$ cat config.mk
export PLATFORM = ihp-sg13g2
export DESIGN_NAME = ahb_lite_master_flat
export DESIGN_NICKNAME = d
export VERILOG_FILES = /design/src/rtl/ahb_lite_master_if.sv /design/src/rtl/ahb_lite_master.sv /design/src/flat_wrapper.sv
export SDC_FILE = /design/constraint.sdc
export NUM_CORES = 1
export LEC_CHECK = 0
export BUFFER_PORTS_ARGS = -buffer_cell sg13g2_buf_2
export CAP_MARGIN = 20
export CORE_MARGIN = 24
export CORE_UTILIZATION = 59
export CTS_CLUSTER_SIZE = 4
export DETAILED_ROUTE_END_ITERATION = 8
export PLACE_DENSITY = 0.95
export RECOVER_POWER = 100
export SYNTH_ARGS = -nofsm -noshare
export SYNTH_HDL_FRONTEND = slang
export SYNTH_SLANG_ARGS = --single-unit
export TNS_END_PERCENT = 30
$ cat constraint.sdc
create_clock -name clk -period 2.6 [get_ports clk]
set_clock_uncertainty 0.1 [all_clocks]
set_input_delay 0.26 -clock clk [delete_from_list [all_inputs] [get_ports clk]]
set_output_delay 0.26 -clock clk [all_outputs]
set_load 0.01 [all_outputs]
$ cat src/rtl/ahb_lite_master_if.sv
// Command-side and AHB-Lite bus signals of ahb_lite_master, grouped as one bundle.
// The master modport is the initiator; the slave modport is the command source plus AHB target.
interface ahb_lite_master_if #(
    parameter int unsigned ADDR_W = 32,
    parameter int unsigned DATA_W = 32
);
    logic                  cmd_valid;
    logic                  cmd_ready;
    logic [ADDR_W-1:0]     cmd_addr;
    logic                  cmd_write;
    logic [2:0]            cmd_size;
    logic                  cmd_burst;
    logic [4*DATA_W-1:0]   cmd_wdata;
    logic                  rd_valid;
    logic [DATA_W-1:0]     rd_data;
    logic                  done;
    logic                  err;

    logic [ADDR_W-1:0]     haddr;
    logic [1:0]            htrans;
    logic                  hwrite;
    logic [2:0]            hsize;
    logic [2:0]            hburst;
    logic [3:0]            hprot;
    logic [DATA_W-1:0]     hwdata;
    logic [DATA_W-1:0]     hrdata;
    logic                  hready;
    logic [1:0]            hresp;

    modport master (
        input  cmd_valid, cmd_addr, cmd_write, cmd_size, cmd_burst, cmd_wdata,
        input  hrdata, hready, hresp,
        output cmd_ready, rd_valid, rd_data, done, err,
        output haddr, htrans, hwrite, hsize, hburst, hprot, hwdata
    );

    modport slave (
        output cmd_valid, cmd_addr, cmd_write, cmd_size, cmd_burst, cmd_wdata,
        output hrdata, hready, hresp,
        input  cmd_ready, rd_valid, rd_data, done, err,
        input  haddr, htrans, hwrite, hsize, hburst, hprot, hwdata
    );
endinterface

$ cat src/rtl/ahb_lite_master.sv
// AHB-Lite initiator: converts a command handshake into SINGLE/INCR4 pipelined transfers.
// Define AHB_MST_RETRY_EN to re-issue beats after RETRY/SPLIT (otherwise treated as ERROR).
module ahb_lite_master #(
    parameter int unsigned ADDR_W = 32,
    parameter int unsigned DATA_W = 32
) (
    input logic               clk,
    input logic               rst,
    ahb_lite_master_if.master bus
);
    typedef enum logic [2:0] {S_IDLE, S_ADDR, S_PIPE, S_LAST, S_ERR1} state_e;

    localparam logic [1:0] TR_IDLE      = 2'b00;
    localparam logic [1:0] TR_NONSEQ    = 2'b10;
    localparam logic [1:0] TR_SEQ       = 2'b11;
    localparam logic [1:0] RESP_OKAY    = 2'b00;
    localparam logic [2:0] BURST_SINGLE = 3'b000;
    localparam logic [2:0] BURST_INCR4  = 3'b011;

    state_e                   state_q, state_d;
    logic [ADDR_W-1:0]        haddr_q, haddr_d;
    logic [1:0]               htrans_q, htrans_d;
    logic                     hwrite_q, hwrite_d;
    logic [2:0]               hsize_q, hsize_d;
    logic [2:0]               hburst_q, hburst_d;
    logic [DATA_W-1:0]        hwdata_q, hwdata_d;
    logic [3:0][DATA_W-1:0]   wdata_q, wdata_d;
    logic [1:0]               addr_beat_q, addr_beat_d;
    logic                     rd_valid_q, rd_valid_d;
    logic [DATA_W-1:0]        rd_data_q, rd_data_d;
    logic                     done_q, done_d;
    logic                     err_q, err_d;

    logic [ADDR_W-1:0]        addr_inc;
    logic                     more_beats;
    logic                     size_ok, align_ok, bound_ok, cmd_ok;
    logic [10:0]              burst_end;

`ifdef AHB_MST_RETRY_EN
    logic                     retry_q, retry_d;
    logic [3:0]               retry_cnt_q, retry_cnt_d;
    logic [1:0]               data_beat_q, data_beat_d;
    logic [ADDR_W-1:0]        data_addr_q, data_addr_d;
`endif

    // Command legality: size, natural alignment, and INCR4 staying inside one 1KB page
    always_comb begin
        size_ok   = (bus.cmd_size <= 3'b010);
        burst_end = {1'b0, bus.cmd_addr[9:0]} + (11'd4 << bus.cmd_size[1:0]);
        bound_ok  = !bus.cmd_burst || (burst_end <= 11'd1024);
        case (bus.cmd_size)
            3'b001:  align_ok = !bus.cmd_addr[0];
            3'b010:  align_ok = (bus.cmd_addr[1:0] == 2'b00);
            default: align_ok = 1'b1;
        endcase
        cmd_ok = size_ok && align_ok && bound_ok;
    end

    assign addr_inc   = ADDR_W'(1) << hsize_q;
    assign more_beats = (hburst_q == BURST_INCR4) && (addr_beat_q != 2'd3);

    always_comb begin
        state_d     = state_q;
        haddr_d     = haddr_q;
        htrans_d    = htrans_q;
        hwrite_d    = hwrite_q;
        hsize_d     = hsize_q;
        hburst_d    = hburst_q;
        hwdata_d    = hwdata_q;
        wdata_d     = wdata_q;
        addr_beat_d = addr_beat_q;
        rd_valid_d  = 1'b0;
        rd_data_d   = rd_data_q;
        done_d      = 1'b0;
        err_d       = err_q;
`ifdef AHB_MST_RETRY_EN
        retry_d     = retry_q;
        retry_cnt_d = retry_cnt_q;
        data_beat_d = data_beat_q;
        data_addr_d = data_addr_q;
`endif

        case (state_q)
            S_IDLE: begin
                if (bus.cmd_valid) begin
                    if (cmd_ok) begin
                        state_d     = S_ADDR;
                        haddr_d     = bus.cmd_addr;
                        htrans_d    = TR_NONSEQ;
                        hwrite_d    = bus.cmd_write;
                        hsize_d     = bus.cmd_size;
                        hburst_d    = bus.cmd_burst ? BURST_INCR4 : BURST_SINGLE;
                        wdata_d     = bus.cmd_wdata;
                        addr_beat_d = '0;
`ifdef AHB_MST_RETRY_EN
                        retry_cnt_d = '0;
`endif
                    end else begin
                        done_d = 1'b1;
                        err_d  = 1'b1;
                    end
                end
            end

            S_ADDR, S_PIPE, S_LAST: begin
                if (state_q != S_ADDR && bus.hresp != RESP_OKAY) begin
                    htrans_d = TR_IDLE;
                    if (bus.hready) begin
                        state_d = S_IDLE;
                        done_d  = 1'b1;
                        err_d   = 1'b1;
                    end else begin
                        state_d = S_ERR1;
`ifdef AHB_MST_RETRY_EN
                        retry_d = bus.hresp[1];
`endif
                    end
                end else if (bus.hready) begin
                    if (state_q != S_ADDR && !hwrite_q) begin
                        rd_valid_d = 1'b1;
                        rd_data_d  = bus.hrdata;
                    end
                    if (state_q == S_LAST) begin
                        state_d = S_IDLE;
                        done_d  = 1'b1;
                        err_d   = 1'b0;
                    end else begin
                        // Address of the current beat accepted: it enters its data phase
                        hwdata_d = wdata_q[addr_beat_q];
`ifdef AHB_MST_RETRY_EN
                        data_beat_d = addr_beat_q;
                        data_addr_d = haddr_q;
`endif
                        if (more_beats) begin
                            state_d     = S_PIPE;
                            haddr_d     = haddr_q + addr_inc;
                            htrans_d    = TR_SEQ;
                            addr_beat_d = addr_beat_q + 2'd1;
                        end else begin
                            state_d  = S_LAST;
                            htrans_d = TR_IDLE;
                        end
                    end
                end
            end

            S_ERR1: begin
                if (bus.hready) begin
`ifdef AHB_MST_RETRY_EN
                    // Restart from the failed beat; later beats follow as SEQ
                    if (retry_q && retry_cnt_q != 4'd15) begin
                        state_d     = S_ADDR;
                        haddr_d     = data_addr_q;
                        htrans_d    = TR_NONSEQ;
                        addr_beat_d = data_beat_q;
                        retry_cnt_d = retry_cnt_q + 4'd1;
                    end else begin
                        state_d = S_IDLE;
                        done_d  = 1'b1;
                        err_d   = 1'b1;
                    end
`else
                    state_d = S_IDLE;
                    done_d  = 1'b1;
                    err_d   = 1'b1;
`endif
                end
            end

            default: state_d = S_IDLE;
        endcase
    end

    always_ff @(posedge clk) begin
        if (rst) begin
            state_q     <= S_IDLE;
            haddr_q     <= '0;
            htrans_q    <= TR_IDLE;
            hwrite_q    <= 1'b0;
            hsize_q     <= '0;
            hburst_q    <= '0;
            hwdata_q    <= '0;
            wdata_q     <= '0;
            addr_beat_q <= '0;
            rd_valid_q  <= 1'b0;
            rd_data_q   <= '0;
            done_q      <= 1'b0;
            err_q       <= 1'b0;
        end else begin
            state_q     <= state_d;
            haddr_q     <= haddr_d;
            htrans_q    <= htrans_d;
            hwrite_q    <= hwrite_d;
            hsize_q     <= hsize_d;
            hburst_q    <= hburst_d;
            hwdata_q    <= hwdata_d;
            wdata_q     <= wdata_d;
            addr_beat_q <= addr_beat_d;
            rd_valid_q  <= rd_valid_d;
            rd_data_q   <= rd_data_d;
            done_q      <= done_d;
            err_q       <= err_d;
        end
    end

`ifdef AHB_MST_RETRY_EN
    always_ff @(posedge clk) begin
        if (rst) begin
            retry_q     <= 1'b0;
            retry_cnt_q <= '0;
            data_beat_q <= '0;
            data_addr_q <= '0;
        end else begin
            retry_q     <= retry_d;
            retry_cnt_q <= retry_cnt_d;
            data_beat_q <= data_beat_d;
            data_addr_q <= data_addr_d;
        end
    end
`endif

    assign bus.cmd_ready = (state_q == S_IDLE) && !rst;
    // Cancel the pending SEQ already in the first cycle of a two-cycle error response
    assign bus.htrans    = (state_q == S_PIPE && bus.hresp != RESP_OKAY) ? TR_IDLE : htrans_q;
    assign bus.haddr     = haddr_q;
    assign bus.hwrite    = hwrite_q;
    assign bus.hsize     = hsize_q;
    assign bus.hburst    = hburst_q;
    assign bus.hprot     = 4'b0001;
    assign bus.hwdata    = hwdata_q;
    assign bus.rd_valid  = rd_valid_q;
    assign bus.rd_data   = rd_data_q;
    assign bus.done      = done_q;
    assign bus.err       = err_q;
endmodule

$ cat src/flat_wrapper.sv
// flat-port wrapper written by rule: the top's interface ports become plain ports
module ahb_lite_master_flat 
#(
    parameter int unsigned ADDR_W = 32,
    parameter int unsigned DATA_W = 32
)
  (clk, rst, bus_cmd_valid, bus_cmd_addr, bus_cmd_write, bus_cmd_size, bus_cmd_burst, bus_cmd_wdata, bus_hrdata, bus_hready, bus_hresp, bus_cmd_ready, bus_rd_valid, bus_rd_data, bus_done, bus_err, bus_haddr, bus_htrans, bus_hwrite, bus_hsize, bus_hburst, bus_hprot, bus_hwdata);
  ahb_lite_master_if #(.ADDR_W(ADDR_W), .DATA_W(DATA_W)) bus_i ();
  input logic clk;
  input logic rst;
  input wire logic [$bits(bus_i.cmd_valid)-1:0] bus_cmd_valid;
  input wire logic [$bits(bus_i.cmd_addr)-1:0] bus_cmd_addr;
  input wire logic [$bits(bus_i.cmd_write)-1:0] bus_cmd_write;
  input wire logic [$bits(bus_i.cmd_size)-1:0] bus_cmd_size;
  input wire logic [$bits(bus_i.cmd_burst)-1:0] bus_cmd_burst;
  input wire logic [$bits(bus_i.cmd_wdata)-1:0] bus_cmd_wdata;
  input wire logic [$bits(bus_i.hrdata)-1:0] bus_hrdata;
  input wire logic [$bits(bus_i.hready)-1:0] bus_hready;
  input wire logic [$bits(bus_i.hresp)-1:0] bus_hresp;
  output wire logic [$bits(bus_i.cmd_ready)-1:0] bus_cmd_ready;
  output wire logic [$bits(bus_i.rd_valid)-1:0] bus_rd_valid;
  output wire logic [$bits(bus_i.rd_data)-1:0] bus_rd_data;
  output wire logic [$bits(bus_i.done)-1:0] bus_done;
  output wire logic [$bits(bus_i.err)-1:0] bus_err;
  output wire logic [$bits(bus_i.haddr)-1:0] bus_haddr;
  output wire logic [$bits(bus_i.htrans)-1:0] bus_htrans;
  output wire logic [$bits(bus_i.hwrite)-1:0] bus_hwrite;
  output wire logic [$bits(bus_i.hsize)-1:0] bus_hsize;
  output wire logic [$bits(bus_i.hburst)-1:0] bus_hburst;
  output wire logic [$bits(bus_i.hprot)-1:0] bus_hprot;
  output wire logic [$bits(bus_i.hwdata)-1:0] bus_hwdata;
  assign bus_i.cmd_valid = bus_cmd_valid;
  assign bus_i.cmd_addr = bus_cmd_addr;
  assign bus_i.cmd_write = bus_cmd_write;
  assign bus_i.cmd_size = bus_cmd_size;
  assign bus_i.cmd_burst = bus_cmd_burst;
  assign bus_i.cmd_wdata = bus_cmd_wdata;
  assign bus_i.hrdata = bus_hrdata;
  assign bus_i.hready = bus_hready;
  assign bus_i.hresp = bus_hresp;
  assign bus_cmd_ready = bus_i.cmd_ready;
  assign bus_rd_valid = bus_i.rd_valid;
  assign bus_rd_data = bus_i.rd_data;
  assign bus_done = bus_i.done;
  assign bus_err = bus_i.err;
  assign bus_haddr = bus_i.haddr;
  assign bus_htrans = bus_i.htrans;
  assign bus_hwrite = bus_i.hwrite;
  assign bus_hsize = bus_i.hsize;
  assign bus_hburst = bus_i.hburst;
  assign bus_hprot = bus_i.hprot;
  assign bus_hwdata = bus_i.hwdata;
  ahb_lite_master #(.ADDR_W(ADDR_W), .DATA_W(DATA_W)) u_core (.clk(clk), .rst(rst), .bus(bus_i));
endmodule
==> results of run 1 <==
==> area by class of cell <==
| type | instances | area (µm²) |
|---|---|---|
| fill | 1003 | 3638 |
| clock inverter | 1 | 5.443 |
| inverter | 20 | 108.9 |
| clock buffer | 81 | 3652 |
| timing repair buffer | 625 | 6432 |
| multi-input combinational | 948 | 8972 |
| tie | 244 | 1771 |
| sequential | 239 | 11710 |
==> path summary, 6_finish.rpt <==
| check | cells after the start | start | endpoint |
|---|---|---|---|
| min reg2reg | 2 | u_core.bus.err$_SDFFE_PP0P_ | u_core.bus.err$_SDFFE_PP0P_ |
| max reg2reg | 10 | u_core.state_q[1]$_SDFFE_PP0P_ | u_core.wdata_q[66]$_SDFFE_PP0P_ |
| min | 3 | bus_cmd_wdata[89] | u_core.wdata_q[89]$_SDFFE_PP0P_ |
| max | 11 | bus_cmd_size[1] | u_core.wdata_q[60]$_SDFFE_PP0P_ |
==> sequential cells by signal (all words and copies together), names as in the netlist <==
name / flops
u_core.htrans_q: 2
u_core.bus.rd_data: 32
u_core.bus.done: 1
u_core.bus.err: 1
u_core.bus.hwrite: 1
u_core.state_q: 3
u_core.bus.hwdata: 32
u_core.addr_beat_q: 2
u_core.bus.rd_valid: 1
u_core.wdata_q: 128
u_core.bus.hsize: 3
u_core.bus.haddr: 32
u_core.bus.hburst: 1
==> kinds of logic after synthesis <==
family	count (synthesis)	synth area share [%]
flip-flops	239	53.72
AND/OR/NAND/NOR	599	21.84
multiplexers	33	5.677
XOR/XNOR	1	0.06660
other	2	0.06660
buffers and inverters	138	5.003
AO/OA/AOI/OAI	315	13.63
==> per-stage QoR <==
stage,setup slack (ns),area (µm²),instances,power (mW)
after CTS,0.4626,32830,2156,11.91
after global placement,0.5310,26440,1906,5.668
after floorplan,0.9835,23550,1569,5.461
after global routing,0.1330,32650,2158,12.37
after detailed placement,0.4589,26450,1907,5.692
final,0.2163,32650,2158,12.21
==> cell usage in the layout, fill, tap and decap left out, types with 12 or more instances in the layout <==
cell type	Yosys	routed
sg13g2_buf_1	76	256
sg13g2_tiehi	1	240
sg13g2_o21ai_1	44	44
sg13g2_nand2_1	419	419
sg13g2_nor3_1	25	25
sg13g2_mux4_1	32	32
sg13g2_dlygate4sd3_1	0	169
sg13g2_buf_2	38	200
sg13g2_nor2_1	45	45
sg13g2_dfrbpq_1	239	239
sg13g2_nand4_1	18	18
sg13g2_nand3_1	19	19
sg13g2_a21oi_1	238	238
sg13g2_and2_1	12	12
sg13g2_inv_1	20	21
sg13g2_a22oi_1	12	12
sg13g2_a21o_1	12	12
sg13g2_buf_16	0	80
sg13g2_or2_1	13	13
==> report_power, final <==
| group | switching (mW) | total [mW] | internal, mW |
|---|---|---|---|
| clock network | 1.80 | 6.28 | 4.48 |
| registers | 0.0624 | 5.18 | 5.12 |
| logic | 0.413 | 0.743 | 0.330 |
==> worst min-delay path: cells and delay by family <==
kind                   cells  cell delay (ns)
AOI/OAI and AO/OA          1             0.09
and+or+nand+nor            1             0.06
buffers and inverters      1             0.06
==> metal layers <==
layer   track usage, %  wire [µm]  up-vias
Metal5         0.01196        246        -
Metal4           5.679      15090       35
Metal3           23.77      31750     1644
Metal2           46.77      38760     7131
Metal1               -          -     6155
==> flow_summary.json, run 1 <==
{
  "setup.worst_path.end_class": "flop",
  "finalSetupTns_ns": 0,
  "max-clock-path-buffers": 3,
  "grt_overflow_total": 0,
  "failed_checks": "max-fanout violations",
  "layout.nets": 2358,
  "slew-limit-headroom_pct": 71.62,
  "drtAntennaViolNets": 0,
  "globalRouteTotalUtil_pct": 18.27,
  "cts_htree_levels": 4,
  "worst_ir_drop_vdd_v": 0.007839,
  "synth.top_cell.area_share_pct": 53.72,
  "worst-path-buf-inv": 5,
  "cts.repair_timing.setup_buffer_count": 0,
  "path_common_cell": "sg13g2_buf_1",
  "worst-setup-path-type": "in2reg",
  "placement_rows": 50,
  "detail_route.first_pass.iterations": 5,
  "path_cells": "dlygate4sd3_1, buf_1, a21oi_1, or4_1, a221oi_1, or3_1, buf_1, buf_1, buf_1, nand2_1, a21oi_1",
  "routedWlPerCell_um": 39.78,
  "area.growth.synth_to_final_pct": 49.80,
  "via_count_of_the_first_global_routing_pass": 13890,
  "detail_route.wirelength_um": 85850,
  "synth_common_cells": "sg13g2_nand2_1 (419), sg13g2_dfrbpq_1 (239), sg13g2_a21oi_1 (238), sg13g2_buf_1 (76), sg13g2_nor2_1 (45)",
  "timing.critical_path.required_ns": 2.70,
  "r2r_slack_ns": 0.31,
  "cts_repair_resize_count": 0,
  "timing_worst_slew_pin_value_ns": 0.7116,
  "io_buffers": 310,
  "chipWidth_um": 240.2,
  "synthCells": 1327,
  "finalHoldWorstSlack_ns": 0.02200,
  "most_used_standard_cell_by_instance_count_after_synthesis": "sg13g2_nand2_1",
  "place_congestion": 0.6163,
  "antenna_found_initial": 0,
  "cts-buffers-inserted": 77,
  "tritoncts": "built",
  "avgViaCountPerCell": 6.935,
  "setup_repair_after_global_routing_missed_its_margin": "no",
  "cpMaxStageDelayCell": "sg13g2_dlygate4sd3_1",
  "clock_sink_count": 239,
  "floorplan.initialDensity_pct": 60.06,
  "cp_data_arrival_time_ns": 2.49,
  "routed-via-count": 14970,
  "root_buffer": "sg13g2_buf_8",
  "yosysTopAreaCell": "sg13g2_dfrbpq_1",
  "power.leakage_nw": 554.0,
  "syn_area_um2": 21800,
  "max_fanout_violation_count": 1,
  "power.density_cell_area_nw_per_um2": 373.9,
  "syn_avg_cell_area_um2": 16.43,
  "cts_hold_buf": 167,
  "grt_first_pass_wirelength_um": 117100,
  "cpLargestDelayFamily": "buffers and inverters",
  "nWellTaps": 0,
  "clkLatencyLatePin_ns": 0.39,
  "synth_top_flop_cell": "sg13g2_dfrbpq_1",
  "fin_crit_sh_pct": 91.68,
  "cap_violations": 0,
  "drt_iter0_drc": 2172,
  "share_of_cells_above_drive_strength_1_pct": 13.11,
  "finalHoldViolCount": 0,
  "die_y_um": 240.2,
  "io-pin-count": 316,
  "maximum_number_of_pins_on_one_net_before_global_route_repair": 17,
  "run_status": "complete, but fails checks",
  "setup_viol": 0,
  "clkSlewWorstSetupHoldPaths_ns": 0.02,
  "critical_path_peak_fanout": 8,
  "post-route-min-period_ns": 2.384,
  "placeableCoreArea_um2": 36290,
  "post-route-drc-count": 0,
  "synth-seq-cells": 239,
  "worstSetupStartpointType": "input pin",
  "min_path_type": "in2reg",
  "synth_cell_type_count": 33,
  "utilization_pct": 89.98,
  "synth.area.top_cells": "sg13g2_dfrbpq_1 (54%), sg13g2_nand2_1 (14%), sg13g2_a21oi_1 (9.9%), sg13g2_mux4_1 (5.6%), sg13g2_buf_1 (2.5%)",
  "max_stage_delay_ns": 0.34,
  "timing.fmax_mhz": 419.5,
  "synth_sequential_area_ratio_pct": 53.72,
  "insertedDiodeCount": 0,
  "dp_hpwl_um": 44840,
  "die_area_um2": 57700,
  "slew_viol_final": 0,
  "synthesis.yosys.warnings": 1
}
Power figures use the tool's default switching activity.
==> run 2: changes to the inputs <==
--- a/config.mk
+++ b/config.mk
@@ -7,11 +7,12 @@
 export LEC_CHECK = 0
 export BUFFER_PORTS_ARGS = -buffer_cell sg13g2_buf_2
 export CAP_MARGIN = 20
+export CORE_ASPECT_RATIO = 0.75
 export CORE_MARGIN = 24
-export CORE_UTILIZATION = 59
+export CORE_UTILIZATION = 55
 export CTS_CLUSTER_SIZE = 4
 export DETAILED_ROUTE_END_ITERATION = 8
-export PLACE_DENSITY = 0.95
+export PLACE_DENSITY = 0.9
 export RECOVER_POWER = 100
 export SYNTH_ARGS = -nofsm -noshare
 export SYNTH_HDL_FRONTEND = slang
==> constraint.sdc (replaced) <==
create_clock -name clk -period 2.5 [get_ports clk]
set_clock_uncertainty 0.1 [all_clocks]
set_input_delay 0.25 -clock clk [delete_from_list [all_inputs] [get_ports clk]]
set_output_delay 0.25 -clock clk [all_outputs]
set_load 0.01 [all_outputs]
==> flow_summary.json, run 2 (same netlist as run 1, synthesis figures left out) <==
{
  "post-route-min-period_ns": 2.382,
  "final_cell_area_um2": 32710,
  "layout.nets": 2363,
  "nWellTaps": 0,
  "finalHoldViolCount": 0,
  "failed_checks": "max-fanout violations",
  "cp_data_arrival_time_ns": 2.52,
  "overall_power_after_layout_mw": 12.55,
  "placement_rows": 44,
  "die_area_um2": 61240,
  "clkSlewWorstSetupHoldPaths_ns": 0.02,
  "detail_route.wirelength_um": 76730,
  "post_dp_cell_area_um2": 26480,
  "finalSetupTns_ns": 0,
  "run_status": "complete, but fails checks",
  "timing.fmax_mhz": 419.8,
  "setup_viol": 0,
  "root_buffer": "sg13g2_buf_8",
  "setup.worst_path.end_class": "flop",
  "setup_repair_after_global_routing_missed_its_margin": "no",
  "registers.top_by_ff_count": "u_core.wdata_q",
  "routed-via-count": 14090,
  "detail_route.first_pass.iterations": 5,
  "maximum_number_of_pins_on_one_net_before_global_route_repair": 17,
  "power.density_cell_area_nw_per_um2": 383.8,
  "worst_ir_drop_vdd_v": 0.008375,
  "antenna_found_initial": 0,
  "post-route-drc-count": 0,
  "placeableCoreArea_um2": 38160,
  "chipWidth_um": 277.9,
  "die_y_um": 220.4,
  "worst-setup-path-type": "in2reg",
  "clock_sink_count": 239,
  "grt_overflow_total": 0,
  "drtAntennaViolNets": 0,
  "globalRouteTotalUtil_pct": 16.12,
  "routedWlPerCell_um": 35.47,
  "layout_commonest_cell": "sg13g2_nand2_1",
  "slew_viol_final": 0,
  "dp_hpwl_um": 44250,
  "power.leakage_nw": 655.8,
  "max-clock-path-buffers": 3,
  "cts.repair_timing.setup_buffer_count": 0,
  "utilization_pct": 85.71,
  "cap_violations": 0,
  "via_count_of_the_first_global_routing_pass": 13410,
  "io_buffers": 310,
  "area.growth.synth_to_final_pct": 50.06,
  "tritoncts": "built",
  "grt_first_pass_wirelength_um": 110700,
  "max_fanout_violation_count": 1,
  "drt_iter0_drc": 1549,
  "finalHoldWorstSlack_ns": 0.01779,
  "insertedDiodeCount": 0,
  "fin_crit_sh_pct": 95.28,
  "place_congestion": 0.6007,
  "slew-limit-headroom_pct": 74.39,
  "r2r_slack_ns": 0.16,
  "critical_path_peak_fanout": 8,
  "worstSetupStartpointType": "input pin",
  "cts-buffers-inserted": 77,
  "floorplan.initialDensity_pct": 57.12,
  "timing_worst_slew_pin_value_ns": 0.6422,
  "min_path_type": "in2reg",
  "timing.critical_path.required_ns": 2.64,
  "avgViaCountPerCell": 6.513,
  "io-pin-count": 316,
  "clkLatencyLatePin_ns": 0.39,
  "cts_htree_levels": 4,
  "share_of_cells_above_drive_strength_1_pct": 13.18,
  "most_frequent_cells_in_the_layout": "sg13g2_nand2_1 (419), sg13g2_buf_1 (258), sg13g2_tiehi (240), sg13g2_dfrbpq_1 (239), sg13g2_a21oi_1 (238)",
  "max_reg_flops": 128
}
-- run 2: cell count changes in the layout (fill, tap and decap cells not counted) --
cell                  previous run  this run
sg13g2_buf_1                   256       258
sg13g2_or3_1                     3         2
sg13g2_buf_2                   200       201
sg13g2_or3_2                     0         1
sg13g2_dlygate4sd3_1           169       171
-- run 2: worst paths after layout --
kind	from	endpoint	depth (start not counted)
max	bus_cmd_size[1]	u_core.wdata_q[124]$_SDFFE_PP0P_	11
min	bus_cmd_size[0]	u_core.bus.hsize[0]$_SDFFE_PP0P_	3
max reg2reg	u_core.state_q[0]$_SDFFE_PP0P_	u_core.wdata_q[60]$_SDFFE_PP0P_	9
min reg2reg	u_core.wdata_q[46]$_SDFFE_PP0P_	u_core.wdata_q[46]$_SDFFE_PP0P_	2
-- run 2: power breakdown --
part,switching [mW],internal [mW],total (mW)
combinational,0.400,0.346,0.746
sequential,0.0573,5.33,5.38
clock,1.76,4.66,6.42
-- run 2: layout make-up --
class | count | area, µm²
fillers | 1187 | 5452
clock buffers | 81 | 3652
multi-input cells | 948 | 8974
clock inverters | 1 | 5.443
tie cells | 244 | 1771
repair buffers | 630 | 6488
inverters | 20 | 108.9
flip-flops and latches | 239 | 11710
-- run 2: what timing repair did --
item,in CTS,in global routing
resized for setup,0,1
hold buffers,171,0
setup endpoints to repair,0,1
endpoints found under the hold margin,171,0
-- run 2: layer usage --
metal	part of all wire, %	track usage, %	vias up	wire length (µm)
Metal3	37	20.82	1231	28350
Metal2	49	42.63	6670	37770
Metal1	-	-	6170	-
Metal4	14	3.881	16	10440
Metal5	0.21	0	-	164
-- run 2: worst max-delay path, stage by stage --
cell	delay (ns)
sg13g2_dlygate4sd3_1	0.35
sg13g2_buf_2	0.10
sg13g2_a21oi_1	0.07
sg13g2_or4_1	0.21
sg13g2_a221oi_1	0.27
sg13g2_or3_2	0.30
sg13g2_buf_1	0.19
sg13g2_buf_1	0.23
sg13g2_buf_1	0.25
sg13g2_nand2_1	0.15
sg13g2_a21oi_1	0.15
-- run 2: metrics by stage --
| step | instances | setup WS, ns |
|---|---|---|
| 6_report | 2163 | 0.1180 |
| 5_1_grt | 2163 | 0.02318 |
| 4_1_cts | 2163 | 0.2602 |
| 3_5_place_dp | 1910 | 0.2710 |
| 3_3_place_gp | 1910 | 0.3456 |
| 2_1_floorplan | 1569 | 0.8835 |
==> run 3: changes to the inputs <==
--- a/config.mk
+++ b/config.mk
@@ -9,10 +9,10 @@
 export CAP_MARGIN = 20
 export CORE_ASPECT_RATIO = 0.75
 export CORE_MARGIN = 24
-export CORE_UTILIZATION = 55
-export CTS_CLUSTER_SIZE = 4
+export CORE_UTILIZATION = 56
+export CTS_BUF_LIST = sg13g2_buf_4 sg13g2_buf_8
 export DETAILED_ROUTE_END_ITERATION = 8
-export PLACE_DENSITY = 0.9
+export PLACE_DENSITY = 0.91
 export RECOVER_POWER = 100
 export SYNTH_ARGS = -nofsm -noshare
 export SYNTH_HDL_FRONTEND = slang
==> flow_summary.json, run 3 (same netlist as run 1, synthesis figures left out) <==
{
  "run_status": "finished, final reports clean",
  "max_fanout_violation_count": 0,
  "multi_input_area_um2": 8965,
  "area.growth.synth_to_final_pct": 24.79,
  "grt_first_pass_wirelength_um": 79730,
  "io-pin-count": 316,
  "floorplan.initialDensity_pct": 57.60,
  "cts-buffers-inserted": 39,
  "drtAntennaViolNets": 0,
  "placement_rows": 44,
  "cp_data_arrival_time_ns": 2.20,
  "post-route-min-period_ns": 2.156,
  "root_buffer": "sg13g2_buf_8",
  "max_reg_flops": 128,
  "hold_end": "u_core.wdata_q[63]$_SDFFE_PP0P_",
  "layout_commonest_cell": "sg13g2_nand2_1",
  "antenna_found_initial": 0,
  "worst-setup-path-type": "reg2reg",
  "final.setup.worst_slack_ns": 0.3436,
  "detail_route.first_pass.iterations": 5,
  "post-route-drc-count": 0,
  "dp_hpwl_um": 43680,
  "max-clock-path-buffers": 3,
  "preCtsSetupSlack_ns": 0.3387,
  "die_y_um": 218.9,
  "cts_htree_levels": 3,
  "setup_repair_after_global_routing_missed_its_margin": "no",
  "slew_viol_final": 0,
  "placeableCoreArea_um2": 37840,
  "finalHoldViolCount": 0,
  "die_area_um2": 60360,
  "sequential_cell_fraction_of_total_power_pct": 66.4,
  "routed-via-count": 11150,
  "most_frequent_cells_in_the_layout": "sg13g2_nand2_1 (419), sg13g2_buf_1 (255), sg13g2_tiehi (240), sg13g2_dfrbpq_1 (239), sg13g2_a21oi_1 (238)",
  "io_buffers": 310,
  "maximum_number_of_pins_on_one_net_before_global_route_repair": 9,
  "cap_violations": 0,
  "layout.nets": 2151,
  "slew-limit-headroom_pct": 76.90,
  "worst_ir_drop_vdd_v": 0.004050,
  "r2r_slack_ns": 0.34,
  "clkSlewWorstSetupHoldPaths_ns": 0.03,
  "timing.fmax_mhz": 463.7,
  "setup_viol": 0,
  "finalSetupTns_ns": 0,
  "cpLargestDelayFamily": "simple AND/OR/NAND/NOR gates",
  "net-switching-power_mw": 1.345,
  "timing_worst_slew_pin_value_ns": 0.5792,
  "cts_repair_resize_count": 0,
  "p_sw_share_pct": 16.66,
  "drt_iter0_drc": 530,
  "detail_route.wirelength_um": 53520,
  "timing.reg2reg.worst_path_depth": 9,
  "tritoncts": "built",
  "insertedDiodeCount": 0,
  "via_count_of_the_first_global_routing_pass": 11370,
  "logic_depth_of_the_worst_path_buffers_included": 9,
  "timing.critical_path.required_ns": 2.54,
  "min_path_type": "in2reg",
  "most_utilized_layer_in_the_global_route_result": "Metal2",
  "launch_point_of_the_worst_reg_to_reg_path": "u_core.bus.hsize[1]$_SDFFE_PP0P_",
  "layout.area.seq_um2": 11710,
  "final.fill_count": 1766,
  "share_of_cells_above_drive_strength_1_pct": 12.47,
  "routedWlPerCell_um": 27.46,
  "globalRouteTotalUtil_pct": 11.21,
  "power.density_cell_area_nw_per_um2": 296.6,
  "cts.repair_timing.setup_buffer_count": 0,
  "power.leakage_nw": 798.1,
  "cts_hold_buf": 0,
  "critical_path_peak_fanout": 8,
  "grt_overflow_total": 0,
  "path_cells": "buf_1, a21oi_1, o21ai_1, a22oi_1, buf_1, nor3_1, and4_1, nand3_1, a221oi_1",
  "power_frac_clock_pct": 27.1,
  "grt_util_metal2_pct": 28.20,
  "fin_crit_sh_pct": 86.26,
  "regToRegEndpoint": "u_core.bus.haddr[31]$_SDFFE_PP0P_",
  "place_congestion": 0.5969,
  "max_stage_delay_ns": 0.36,
  "worstSetupStartpointType": "flop",
  "internal_power_mw": 6.723,
  "cpMaxStageDelayCell": "sg13g2_nor3_1",
  "setup.worst_path.end_class": "flop",
  "avgViaCountPerCell": 5.718,
  "critPathLaunch": "u_core.bus.hsize[1]$_SDFFE_PP0P_",
  "metal3_usage_pct": 17.60,
  "hold_start": "bus_cmd_wdata[63]",
  "registers.top_by_ff_count": "u_core.wdata_q",
  "combinational_power_share_pct": 6.4,
  "nWellTaps": 0,
  "chipWidth_um": 275.8,
  "clock_sink_count": 239,
  "worst-path-buf-inv": 2,
  "clkLatencyLatePin_ns": 0.28,
  "grt.metal4_usage_pct": 0.1140,
  "worst_hold_path.num_cells": 3,
  "path_common_cell": "sg13g2_buf_1"
}
run 3: changes by cell type in the layout (fill, tap and decap cells not counted):
cell / change
sg13g2_buf_16: -80
sg13g2_dlygate4sd3_1: -171
sg13g2_buf_1: -3
sg13g2_nor3_1: +1
sg13g2_or3_2: -1
sg13g2_or3_1: +1
sg13g2_buf_8: +40
sg13g2_nor3_2: -1
run 3: power by group through the flow:
stage	Sequential (mW)	Clock [mW]	Combinational, mW
4_1_cts	5.36	2.19	0.512
3_3_place_gp	5.41	0	0.493
6_report	5.36	2.19	0.519
5_1_grt	5.36	2.32	0.572
2_1_floorplan	5.40	0	0.280
3_5_place_dp	5.41	0	0.509
run 3: cell type report:
cell class              instances  area share, %
inverters                      20         0.4002
clock buffers                  41          3.555
flip-flops and latches        239          43.05
clock inverters                 1        0.02001
multi-input cells             948          32.96
tie cells                     244          6.511
repair buffers                456          13.51
run 3: worst max-delay path by stage:
stage | slack [ns] | to
after global placement | 0.45 | u_core.wdata_q[94]$_SDFFE_PP0P_
after floorplan | 0.88 | u_core.bus.haddr[31]$_SDFFE_PP0P_
after global routing | 0.23 | u_core.bus.haddr[31]$_SDFFE_PP0P_
final | 0.34 | u_core.bus.haddr[31]$_SDFFE_PP0P_
after CTS | 0.50 | u_core.bus.haddr[18]$_SDFFE_PP0P_
after detailed placement | 0.34 | u_core.wdata_q[122]$_SDFFE_PP0P_
run 3: through the flow:
stage | power [mW] | cells | util [%] | hold WS (ns) | instance area, µm²
final | 8.068 | 1949 | 71.88 | 0.03593 | 27200
after global routing | 8.257 | 1949 | 71.88 | 0.005005 | 27200
after CTS | 8.061 | 1949 | 72.50 | 0.01200 | 27430
after detailed placement | 5.920 | 1907 | 69.93 | 0.1850 | 26460
after global placement | 5.899 | 1907 | 69.93 | 0.1807 | 26460
after floorplan | 5.679 | 1569 | - | 0.1772 | 23550
run 3: worst reg2reg max path: stages (launching register included):
cell and delay, ns:
sg13g2_dfrbpq_1 0.25, sg13g2_buf_1 0.19, sg13g2_a21oi_1 0.10, sg13g2_o21ai_1 0.11, sg13g2_a22oi_1 0.18, sg13g2_buf_1 0.19, sg13g2_nor3_1 0.36, sg13g2_and4_1 0.29
sg13g2_nand3_1 0.10, sg13g2_a221oi_1 0.15
run 3: metal layers:
metal	vias up	wire, µm
Metal1	5720	-
Metal2	5172	28920
Metal3	248	23250
Metal5	-	63
Metal4	5	1285
